==> src/rtl/max_exp_pkg.sv <==
// Shared types and helpers for the maximum-exponent tracker.
package max_exp_pkg;

    localparam int unsigned N_DEF      = 9;
    localparam int unsigned EXP_W_DEF  = 6;
    localparam int unsigned BEAT_W_DEF = 8;

    // Candidate tuples carry fixed-width fields so one type serves every
    // parameterisation; narrower exponents and lane indices are zero-extended.
    localparam int unsigned CAND_EXP_W  = 16;
    localparam int unsigned CAND_LANE_W = 8;

    // S1 holds one tuple per lane pair, plus the odd lane when N is odd.
    function automatic int unsigned s1_width(input int unsigned n);
        return (n + 1) / 2;
    endfunction

    typedef struct packed {
        logic                   vld;
        logic [CAND_EXP_W-1:0]  exp;
        logic [CAND_LANE_W-1:0] lane;
    } cand_t;

    // True when a must be selected over b: invalid never wins, larger
    // exponent wins, equal exponents resolve to the lower lane index.
    function automatic logic cand_a_wins(input cand_t a, input cand_t b);
        if (!a.vld) begin
            return 1'b0;
        end
        if (!b.vld) begin
            return 1'b1;
        end
        if (a.exp != b.exp) begin
            return a.exp > b.exp;
        end
        return a.lane <= b.lane;
    endfunction

endpackage

==> src/rtl/max_exp_cmp_node.sv <==
// One comparator of the reduction tree: forwards the winning candidate.
module max_exp_cmp_node
    import max_exp_pkg::*;
(
    input  cand_t i_a,
    input  cand_t i_b,
    output cand_t o_win_c
);

    assign o_win_c = cand_a_wins(i_a, i_b) ? i_a : i_b;

endmodule

==> src/rtl/max_exp_tracker.sv <==
// Pipelined maximum-exponent finder with multi-beat accumulation and a
// valid/ready result port. S1 registers the first comparator level, S2
// finishes the tree, merges with the accumulator and loads the result.
module max_exp_tracker
    import max_exp_pkg::*;
#(
    parameter int unsigned N      = N_DEF,
    parameter int unsigned EXP_W  = EXP_W_DEF,
    parameter int unsigned BEAT_W = BEAT_W_DEF,
    parameter int unsigned LANE_W = $clog2(N)
) (
    input  logic                 clk,
    input  logic                 rst_n,
    input  logic                 mode_acc,
    input  logic                 in_valid,
    output logic                 in_ready,
    input  logic                 in_last,
    input  logic [N-1:0]         in_skip,
    input  logic [N*EXP_W-1:0]   in_exp,
    output logic                 out_valid,
    input  logic                 out_ready,
    output logic [EXP_W-1:0]     out_max_exp,
    output logic [LANE_W-1:0]    out_lane,
    output logic [BEAT_W-1:0]    out_beat,
    output logic                 out_all_skip,
    output logic [50:0]          number
);

    localparam int unsigned M     = s1_width(N);
    localparam int unsigned NODES = 2 * M - 1;

    cand_t              w_leaf [N];
    cand_t              w_l1   [M];
    cand_t              w_node [NODES];
    cand_t              w_beat;
    cand_t              w_merged;
    logic [BEAT_W-1:0]  w_merged_beat;
    logic [BEAT_W-1:0]  w_beat_cnt_nxt;
    logic               w_stall;
    logic               w_s2_fire;
    logic               w_close;

    cand_t              r_s1_cand [M];
    logic               r_s1_vld;
    logic               r_s1_mode;
    logic               r_s1_last;

    cand_t              r_acc;
    logic [BEAT_W-1:0]  r_acc_beat;
    logic [BEAT_W-1:0]  r_beat_cnt;

    logic               r_out_valid;
    logic [EXP_W-1:0]   r_out_max_exp;
    logic [LANE_W-1:0]  r_out_lane;
    logic [BEAT_W-1:0]  r_out_beat;
    logic               r_out_all_skip;

    // A held result blocks the whole pipeline; the input sees it immediately.
    assign w_stall   = r_out_valid & ~out_ready;
    assign in_ready  = ~w_stall;
    assign w_s2_fire = r_s1_vld & ~w_stall;
    assign w_close   = ~r_s1_mode | r_s1_last;

    // Lane leaves: skipped lanes enter the tree as invalid candidates.
    always_comb begin
        for (int i = 0; i < int'(N); i++) begin
            w_leaf[i].vld  = ~in_skip[i];
            w_leaf[i].exp  = CAND_EXP_W'(in_exp[i*EXP_W +: EXP_W]);
            w_leaf[i].lane = CAND_LANE_W'(i);
        end
    end

    // First pairwise level, feeding the S1 register.
    for (genvar gp = 0; gp < int'(N / 2); gp++) begin : g_l1
        max_exp_cmp_node u_cmp (
            .i_a     (w_leaf[2*gp]),
            .i_b     (w_leaf[2*gp+1]),
            .o_win_c (w_l1[gp])
        );
    end

    // The unpaired top lane bypasses the first level.
    if ((N % 2) == 1) begin : g_odd
        assign w_l1[M-1] = w_leaf[N-1];
    end

    // S1 register: captures level-one winners and the beat's control bits.
    always_ff @(posedge clk) begin
        if (!rst_n) begin
            r_s1_vld  <= 1'b0;
            r_s1_mode <= 1'b0;
            r_s1_last <= 1'b0;
            for (int j = 0; j < int'(M); j++) begin
                r_s1_cand[j] <= '0;
            end
        end else if (!w_stall) begin
            r_s1_vld <= in_valid;
            if (in_valid) begin
                r_s1_mode <= mode_acc;
                r_s1_last <= in_last;
                for (int j = 0; j < int'(M); j++) begin
                    r_s1_cand[j] <= w_l1[j];
                end
            end
        end
    end

    // S2 tree: node M+k combines nodes 2k and 2k+1; the last node is the root.
    for (genvar gl = 0; gl < int'(M); gl++) begin : g_s2_leaf
        assign w_node[gl] = r_s1_cand[gl];
    end

    for (genvar gk = 0; gk < int'(M) - 1; gk++) begin : g_s2
        max_exp_cmp_node u_cmp (
            .i_a     (w_node[2*gk]),
            .i_b     (w_node[2*gk+1]),
            .o_win_c (w_node[int'(M)+gk])
        );
    end

    assign w_beat = w_node[NODES-1];

    // Cross-beat merge: a later beat replaces the running maximum only when
    // strictly greater, so the earliest beat keeps ties.
    always_comb begin
        w_merged      = r_acc;
        w_merged_beat = r_acc_beat;
        if (w_beat.vld && (!r_acc.vld || (w_beat.exp > r_acc.exp))) begin
            w_merged      = w_beat;
            w_merged_beat = r_beat_cnt;
        end
    end

    // Beat index saturates so very long groups keep reporting a valid index.
    assign w_beat_cnt_nxt = (r_beat_cnt == '1) ? r_beat_cnt : r_beat_cnt + BEAT_W'(1);

    // Accumulator and beat counter: cleared on group close, else advanced.
    always_ff @(posedge clk) begin
        if (!rst_n) begin
            r_acc      <= '0;
            r_acc_beat <= '0;
            r_beat_cnt <= '0;
        end else if (w_s2_fire) begin
            if (w_close) begin
                r_acc      <= '0;
                r_acc_beat <= '0;
                r_beat_cnt <= '0;
            end else begin
                r_acc      <= w_merged;
                r_acc_beat <= w_merged_beat;
                r_beat_cnt <= w_beat_cnt_nxt;
            end
        end
    end

    // Output register: loads on close, including the cycle the old result
    // is accepted; fields hold while stalled.
    always_ff @(posedge clk) begin
        if (!rst_n) begin
            r_out_valid    <= 1'b0;
            r_out_max_exp  <= '0;
            r_out_lane     <= '0;
            r_out_beat     <= '0;
            r_out_all_skip <= 1'b0;
        end else if (!w_stall) begin
            r_out_valid <= w_s2_fire & w_close;
            if (w_s2_fire && w_close) begin
                r_out_all_skip <= ~w_merged.vld;
                r_out_max_exp  <= w_merged.vld ? EXP_W'(w_merged.exp)   : '0;
                r_out_lane     <= w_merged.vld ? LANE_W'(w_merged.lane) : '0;
                r_out_beat     <= w_merged.vld ? w_merged_beat          : '0;
            end
        end
    end

    assign out_valid    = r_out_valid;
    assign out_max_exp  = r_out_max_exp;
    assign out_lane     = r_out_lane;
    assign out_beat     = r_out_beat;
    assign out_all_skip = r_out_all_skip;
    assign number       = '0;

endmodule
==> config.mk <==
export PLATFORM = ihp-sg13g2
export DESIGN_NAME = max_exp_tracker
export DESIGN_NICKNAME = d
export VERILOG_FILES = /design/src/rtl/max_exp_pkg.sv /design/src/rtl/max_exp_cmp_node.sv /design/src/rtl/max_exp_tracker.sv
export SDC_FILE = /design/constraint.sdc
export NUM_CORES = 1
export LEC_CHECK = 0
export BUFFER_PORTS_ARGS = -buffer_cell sg13g2_buf_2
export CAP_MARGIN = 40
export CORE_MARGIN = 30
export CORE_UTILIZATION = 34
export CTS_CLUSTER_SIZE = 7
export DETAILED_ROUTE_END_ITERATION = 8
export MAX_ROUTING_LAYER = Metal4
export PLACE_DENSITY_LB_ADDON = 0.2
export SYNTH_ARGS = -nofsm -noshare
export SYNTH_HDL_FRONTEND = slang
export SYNTH_SLANG_ARGS = --single-unit
==> constraint.sdc <==
create_clock -name clk -period 2.4 [get_ports clk]
set_input_delay 0.24 -clock clk [delete_from_list [all_inputs] [get_ports clk]]
set_output_delay 0.24 -clock clk [all_outputs]
set_load 0.1 [all_outputs]
==> flow_summary.json, run 1 <==
{
  "violations": "max-fanout violations, negative setup slack",
  "cts_tree": "done",
  "final_nets": 1348,
  "numCtsBuffers": 17,
  "gp_congestion": 0.682,
  "yosys_warnings": 1,
  "root_buffer": "buf_8",
  "crit-reg2reg-launch": "r_s1_cand[0][10]",
  "min_to": "r_s1_cand[0][112]",
  "power_density_nw_per_um2": 310,
  "drc": 0,
  "hold_depth": 3,
  "r2r_slack_ns": -0.32,
  "synth_top_area_share_pct": 35.3,
  "worst_ep_required_time_ns": 2.57,
  "vias": 6888,
  "cts_max_path_buffers": 2,
  "path_delay_family": "simple AND/OR/NAND/NOR gates",
  "totalWireLength_microns": 29300,
  "wl_metal4_microns": 366,
  "dr.pass1.iters": 4,
  "synth_compound_area_share_pct": 16.4,
  "fp.dieW_microns": 252,
  "clk_latency_ns": 0.31,
  "io_buffers": 89,
  "rsz0062_at_grt": "true",
  "synth.cell_area_sq_um": 12500,
  "worst_pin_slew_ns": 0.447,
  "period_needed_ns": 2.72,
  "drive_gt1_share_pct": 11.8,
  "tap_cells": 0,
  "synthCells": 949,
  "ys_ff_latch": 90,
  "finClkSkew_ns": 0.00897,
  "drt_iter0_drc": 228,
  "ant_nets": 0,
  "synth_xor_area_share_pct": 0.464,
  "cp.depth": 21,
  "muxShareOfSynthArea_pct": 6.84,
  "wl_metal2_microns": 14800,
  "r2r_cells": 21,
  "timing.fmax_ghz": 0.368,
  "antenna_found_initial": 0,
  "dpl_cell_area_sq_um": 14600,
  "start_util_pct": 34.5,
  "maxCapViolCount": 0,
  "rr_endpoint": "r_acc[2]",
  "finalCritPeriodShare_pct": 113,
  "pre_cts_ws_ns": -0.318,
  "clock-sinks": 90,
  "slew_headroom_pct": 82.2,
  "drv_fanout": 1,
  "path_clk_slew_ns": 0.03,
  "max-vdd-ir-drop_mv": 6.44,
  "critPathCaptureType": "flop",
  "finalHoldViolCount": 0,
  "slew_violations": 0,
  "nFillCells": 2335,
  "synth_comb_area_leader": "simple AND/OR/NAND/NOR gates",
  "yosys.area_share.simple_pct": 29.0,
  "synthTopCellsByArea": "dfrbpq_1, mux2_1, o21ai_1",
  "setup_tns_ns": -9.87,
  "cp_slowest_stage_delay_ns": 0.18,
  "dieArea_sq_um": 63400,
  "cp_num_buf_inv": 7,
  "path_class": "reg -> reg",
  "hold_path_class": "in -> reg",
  "diodes": 0,
  "crit_path_cell_trace": "nand2b_1 -> and4_1 -> a22oi_1 -> a22oi_1 -> buf_8 -> mux2_1 -> and4_1 -> buf_1 -> nor4_1 -> a221oi_1 -> buf_2 -> buf_1 -> a221oi_1 -> buf_1 -> nand4_1 -> nand3_1 -> buf_1 -> or4_1 -> buf_8 -> nand4_1 -> o21ai_1",
  "first_global_vias": 7282,
  "post-synth-top-area-cell": "dfrbpq_1",
  "seqCellArea_sq_um": 4410,
  "p_leak_nw": 1330,
  "core_area_sq_um": 36200,
  "ys_types": 38,
  "crit_arrival_ns": 2.89,
  "synth_area_per_cell_sq_um": 13.2,
  "dieHeight_microns": 252,
  "wl_metal3_microns": 14100,
  "setup_violations": 35,
  "gr-usage-all-layers_pct": 8.53,
  "run_status": "complete, but fails checks",
  "setup_slack_ns": -0.317,
  "final_common_cell": "buf_1",
  "rows": 50,
  "gr-total-overflow": 0,
  "syn_to_final_growth_pct": 27.2,
  "htree_levels": 4,
  "grt_max_degree": 17,
  "hpwl_microns": 24200,
  "worstSetupStartpointType": "flop",
  "pin_count": 141,
  "hold_path.startpoint": "in_exp[52]",
  "crit_slowest_cell": "dfrbpq_1",
  "via_per_inst": 5.33,
  "synth_ff_type": "dfrbpq_1",
  "multi_input_area_sq_um": 6610,
  "cts_hold_buf": 0,
  "timing.critical_path.mode_cell": "buf_1",
  "design_area_sq_um": 15900,
  "cp_max_fo": 8,
  "grt_pass1_wl_microns": 45200,
  "wl_per_cell_microns": 22.6,
  "synth-seq-area-share_pct": 35.3,
  "layout_common_cells": "buf_1, nand2_1, nor2_1"
}
[logic make-up (layout without fill, tap and decap cells)]
family | count (synthesis) | in the layout
buf+inv | 180 | 384
mux | 47 | 47
flops | 90 | 90
xor+xnor | 4 | 4
other cells | 2 | 141
simple gates | 419 | 419
compound gates | 207 | 207
[synth_stat cells, types with 24 or more instances]
cell type  number
dfrbpq_1       90
nand2b_1       33
and2_1         30
inv_1          54
o21ai_1        88
mux2_1         46
a221oi_1       24
a21oi_1        77
nand3_1        55
buf_1         100
nor2_1        106
nand2_1       106
[flip-flops by register name, summed over array words and instances, names as in the netlist]
| signal | cells |
|---|---|
| r_acc | 11 |
| r_s1_vld | 1 |
| out_lane | 4 |
| out_max_exp | 6 |
| out_beat | 8 |
| r_s1_cand | 40 |
| r_beat_cnt | 8 |
| out_valid | 1 |
| r_acc_beat | 8 |
| out_all_skip | 1 |
| r_s1_mode | 1 |
| r_s1_last | 1 |
[routing by layer]
| metal | global-route usage, % | part of all wire, % | vias up |
|---|---|---|---|
| Metal1 | - | - | 3792 |
| Metal3 | 10.9 | 48 | 71 |
| Metal5 | - | 0 | - |
| Metal2 | 14.1 | 51 | 3025 |
| Metal4 | 0 | 1.3 | 0 |
[tightest hold or removal path: stages]
cell,delay (ns)
buf_2,0.06
nand3_1,0.03
a21oi_1,0.05
[worst max-delay path by stage]
stage                      from              to  slack, ns
2_1_floorplan  r_s1_cand[0][10]  out_max_exp[0]      -0.15
3_3_place_gp   r_s1_cand[0][36]       r_acc[12]      -0.25
3_5_place_dp    r_s1_cand[0][9]   r_acc_beat[3]      -0.32
4_1_cts         r_s1_cand[0][8]        r_acc[9]      -0.28
5_1_grt         r_s1_cand[0][9]   r_acc_beat[1]      -0.56
6_report       r_s1_cand[0][10]        r_acc[2]      -0.32
[where the power goes]
group,switching [mW],total [mW],internal (mW)
sequential,0.0278,2.13,2.11
clock,0.512,1.56,1.05
combinational,0.703,1.24,0.534
[stage by stage]
step	instances	total power, mW	utilization (%)	hold WS, ns
after floorplan	1088	2.97	-	0.276
after global placement	1239	3.21	40.5	0.292
after detailed placement	1239	3.22	40.5	0.293
after CTS	1284	4.92	43.6	0.0960
after global routing	1292	5.14	43.9	0.0958
final	1292	4.93	43.9	0.117
[repair_timing]
action	4_1_cts	5_1_grt
setup endpoints to repair	35	35
endpoints found under the hold margin	0	0
pin swaps	54	47
setup buffers	13	11
resized for setup	21	9
[area by class of cell]
cell class | count | area share, %
Multi-Input combinational cell | 677 | 41.6
Tie cell | 141 | 6.43
Inverter | 55 | 1.89
Clock buffer | 26 | 5.12
Clock inverter | 6 | 0.205
Sequential cell | 90 | 27.8
Timing Repair Buffer | 297 | 17.0
No activity file was read; power rests on OpenSTA's default activity.
==> run 2: changes to the inputs <==
--- a/config.mk
+++ b/config.mk
@@ -5,6 +5,7 @@
 export SDC_FILE = /design/constraint.sdc
 export NUM_CORES = 1
 export LEC_CHECK = 0
+export ABC_AREA = 1
 export BUFFER_PORTS_ARGS = -buffer_cell sg13g2_buf_2
 export CAP_MARGIN = 40
 export CORE_MARGIN = 30
==> run 2 against run 1 <==
Compared with the run above:
- the run still ends with max-fanout violations, negative setup slack unresolved
- cell count shrank 10%
- utilization grew 1.7 points
- non-clock buffer count shrank 28
- critical path depth grew 23
- highest routed layer unchanged
- setup slack lost 0.52 ns
- fmax shrank 16%
- sequential share of layout area grew 4.3 points
- clock skew shrank 0.0020 ns
==> flow_summary.json, run 2 <==
{
  "drv_fanout": 1,
  "rows": 46,
  "synth-seq-area-share_pct": 42.6,
  "dieArea_sq_um": 54900,
  "drive_gt1_share_pct": 16.2,
  "crit_slowest_cell": "dfrbpq_2",
  "fp.dieW_microns": 234,
  "htree_levels": 4,
  "violations": "max-fanout violations, negative setup slack",
  "root_buffer": "buf_8",
  "run_status": "complete, but fails checks",
  "wl_metal2_microns": 12800,
  "largest_register_ffs": 40,
  "crit_arrival_ns": 3.41,
  "stdcell_count": 1163,
  "timing.hold.ws_ns": 0.100,
  "dp.cells": 1101,
  "tap_cells": 0,
  "pin_count": 141,
  "setup_violations": 38,
  "final_nets": 1219,
  "gr-usage-all-layers_pct": 8.29,
  "clk_latency_ns": 0.31,
  "cp_slowest_stage_delay_ns": 0.21,
  "yosysMostFrequentCell": "inv_1",
  "syn_to_final_growth_pct": 33.3,
  "path_delay_family": "simple AND/OR/NAND/NOR gates",
  "synth_ff_type": "dfrbpq_1",
  "registers.top_by_ff_count": "r_s1_cand",
  "multi_input_area_sq_um": 4450,
  "cts_hold_buf": 0,
  "worst_ep_required_time_ns": 2.57,
  "period_needed_ns": 3.24,
  "cp_max_fo": 7,
  "synth.cell_area_sq_um": 10300,
  "p_leak_nw": 1070,
  "critPathCaptureType": "flop",
  "clock-sinks": 90,
  "path_class": "reg -> reg",
  "grt_pass1_wl_microns": 37200,
  "dr.pass1.iters": 4,
  "slew_violations": 0,
  "finalHoldViolCount": 0,
  "synthTopCellsByArea": "dfrbpq_1, o21ai_1, nand2_1",
  "fin_total_pwr_mw": 4.67,
  "wl_metal3_microns": 11600,
  "hold_path_class": "in -> reg",
  "path_clk_slew_ns": 0.03,
  "slew_headroom_pct": 85.1,
  "design_area_sq_um": 13800,
  "first_global_vias": 5854,
  "rsz0062_at_grt": "true",
  "antenna_found_initial": 0,
  "start_util_pct": 34.2,
  "nFillCells": 1958,
  "synth_top_area_share_pct": 42.6,
  "ant_nets": 0,
  "synth_area_per_cell_sq_um": 12.8,
  "io_buffers": 89,
  "core_area_sq_um": 30200,
  "power_density_nw_per_um2": 339,
  "dpl_cell_area_sq_um": 12600,
  "largest_registers": "r_s1_cand x40, r_acc x11",
  "gp_congestion": 0.711,
  "grt_max_degree": 17,
  "worstSetupStartpointType": "flop",
  "seqCellArea_sq_um": 4420,
  "cp_num_buf_inv": 6,
  "vias": 5714,
  "cts_tree": "done",
  "max-vdd-ir-drop_mv": 9.32,
  "yosys_warnings": 1,
  "diodes": 0,
  "ys_types": 28,
  "totalWireLength_microns": 24800,
  "gr-total-overflow": 0,
  "setup_slack_ns": -0.841,
  "post-synth-top-area-cell": "dfrbpq_1",
  "cts_max_path_buffers": 2,
  "wl_metal4_microns": 439,
  "ys_ff_latch": 90,
  "yosys-top-cells-count": "inv_1, o21ai_1, nand2_1",
  "fin_util_pct": 45.6,
  "finClkSkew_ns": 0.00696,
  "wl_per_cell_microns": 21.3,
  "synthCells": 809,
  "timing.fmax_ghz": 0.309,
  "drc": 0,
  "dieHeight_microns": 234,
  "layout_common_cells": "buf_1, inv_1, o21ai_1",
  "final_common_cell": "buf_1",
  "maxCapViolCount": 0,
  "hpwl_microns": 20500,
  "finalCritPeriodShare_pct": 135,
  "drt_iter0_drc": 201,
  "worst_pin_slew_ns": 0.373,
  "timing.critical_path.mode_cell": "nand2_2",
  "via_per_inst": 4.91,
  "numCtsBuffers": 17
}
[run 2: metal layers]
metal | vias to the layer above | share of wire (%) | GRT usage, %
Metal1 | 3188 | - | -
Metal2 | 2451 | 51 | 14.0
Metal3 | 75 | 47 | 10.3
Metal4 | 0 | 1.8 | 0
Metal5 | - | 0 | -
[run 2: area by class of cell]
class                      instances  area share [%]
sequential                        90            32.0
tie                              141            7.42
clock inverter                     6           0.237
clock buffer                      26            5.91
timing repair buffer             269            16.7
inverter                         135            5.42
multi-input combinational        496            32.3
[run 2: kinds of logic (layout without fill, tap and decap cells)]
group | Yosys count | count (layout) | share of synthesized area [%]
AND/OR/NAND/NOR | 280 | 280 | 22.9
multiplexers | 1 | 1 | 0.175
other | 2 | 141 | 0.140
buffers and inverters | 221 | 436 | 14.5
flip-flops | 90 | 90 | 42.6
AO/OA/AOI/OAI | 215 | 215 | 19.6
[run 2: path summary, 6_finish.rpt]
path / from / end / slack (ns) / cells past startpoint
max: r_s1_cand[0][8] / r_acc_beat[7] / -0.84 / 44
min: mode_acc / r_s1_mode / 0.10 / 3
max reg2reg: r_s1_cand[0][8] / r_acc_beat[7] / -0.84 / 44
min reg2reg: out_max_exp[2] / out_max_exp[2] / 0.29 / 2
[run 2: stage by stage]
| stage | worst slack (ns) | setup TNS, ns |
|---|---|---|
| floorplan | -0.569 | -19.40 |
| global placement | -0.761 | -26.93 |
| detailed placement | -0.814 | -28.91 |
| CTS | -0.800 | -28.04 |
| global route | -1.15 | -41.48 |
| finish | -0.841 | -29.49 |
[run 2: worst reg2reg max path, delay by kind of cell, from the launching register on]
kind            cells  stage delay, ns
simple gates       33            1.76
buf+inv             6            0.54
compound gates      5            0.59
flops               1            0.21
[run 2: timing repair]
item	in CTS	in global routing
setup endpoints to repair	38	38
pin swaps	7	13
resized for setup	7	12
setup buffers	20	11
[run 2: power breakdown]
part	switching, mW	total [mW]	internal (mW)
Sequential	0.0271	2.16	2.13
Combinational	0.649	0.969	0.320
Clock	0.495	1.54	1.05
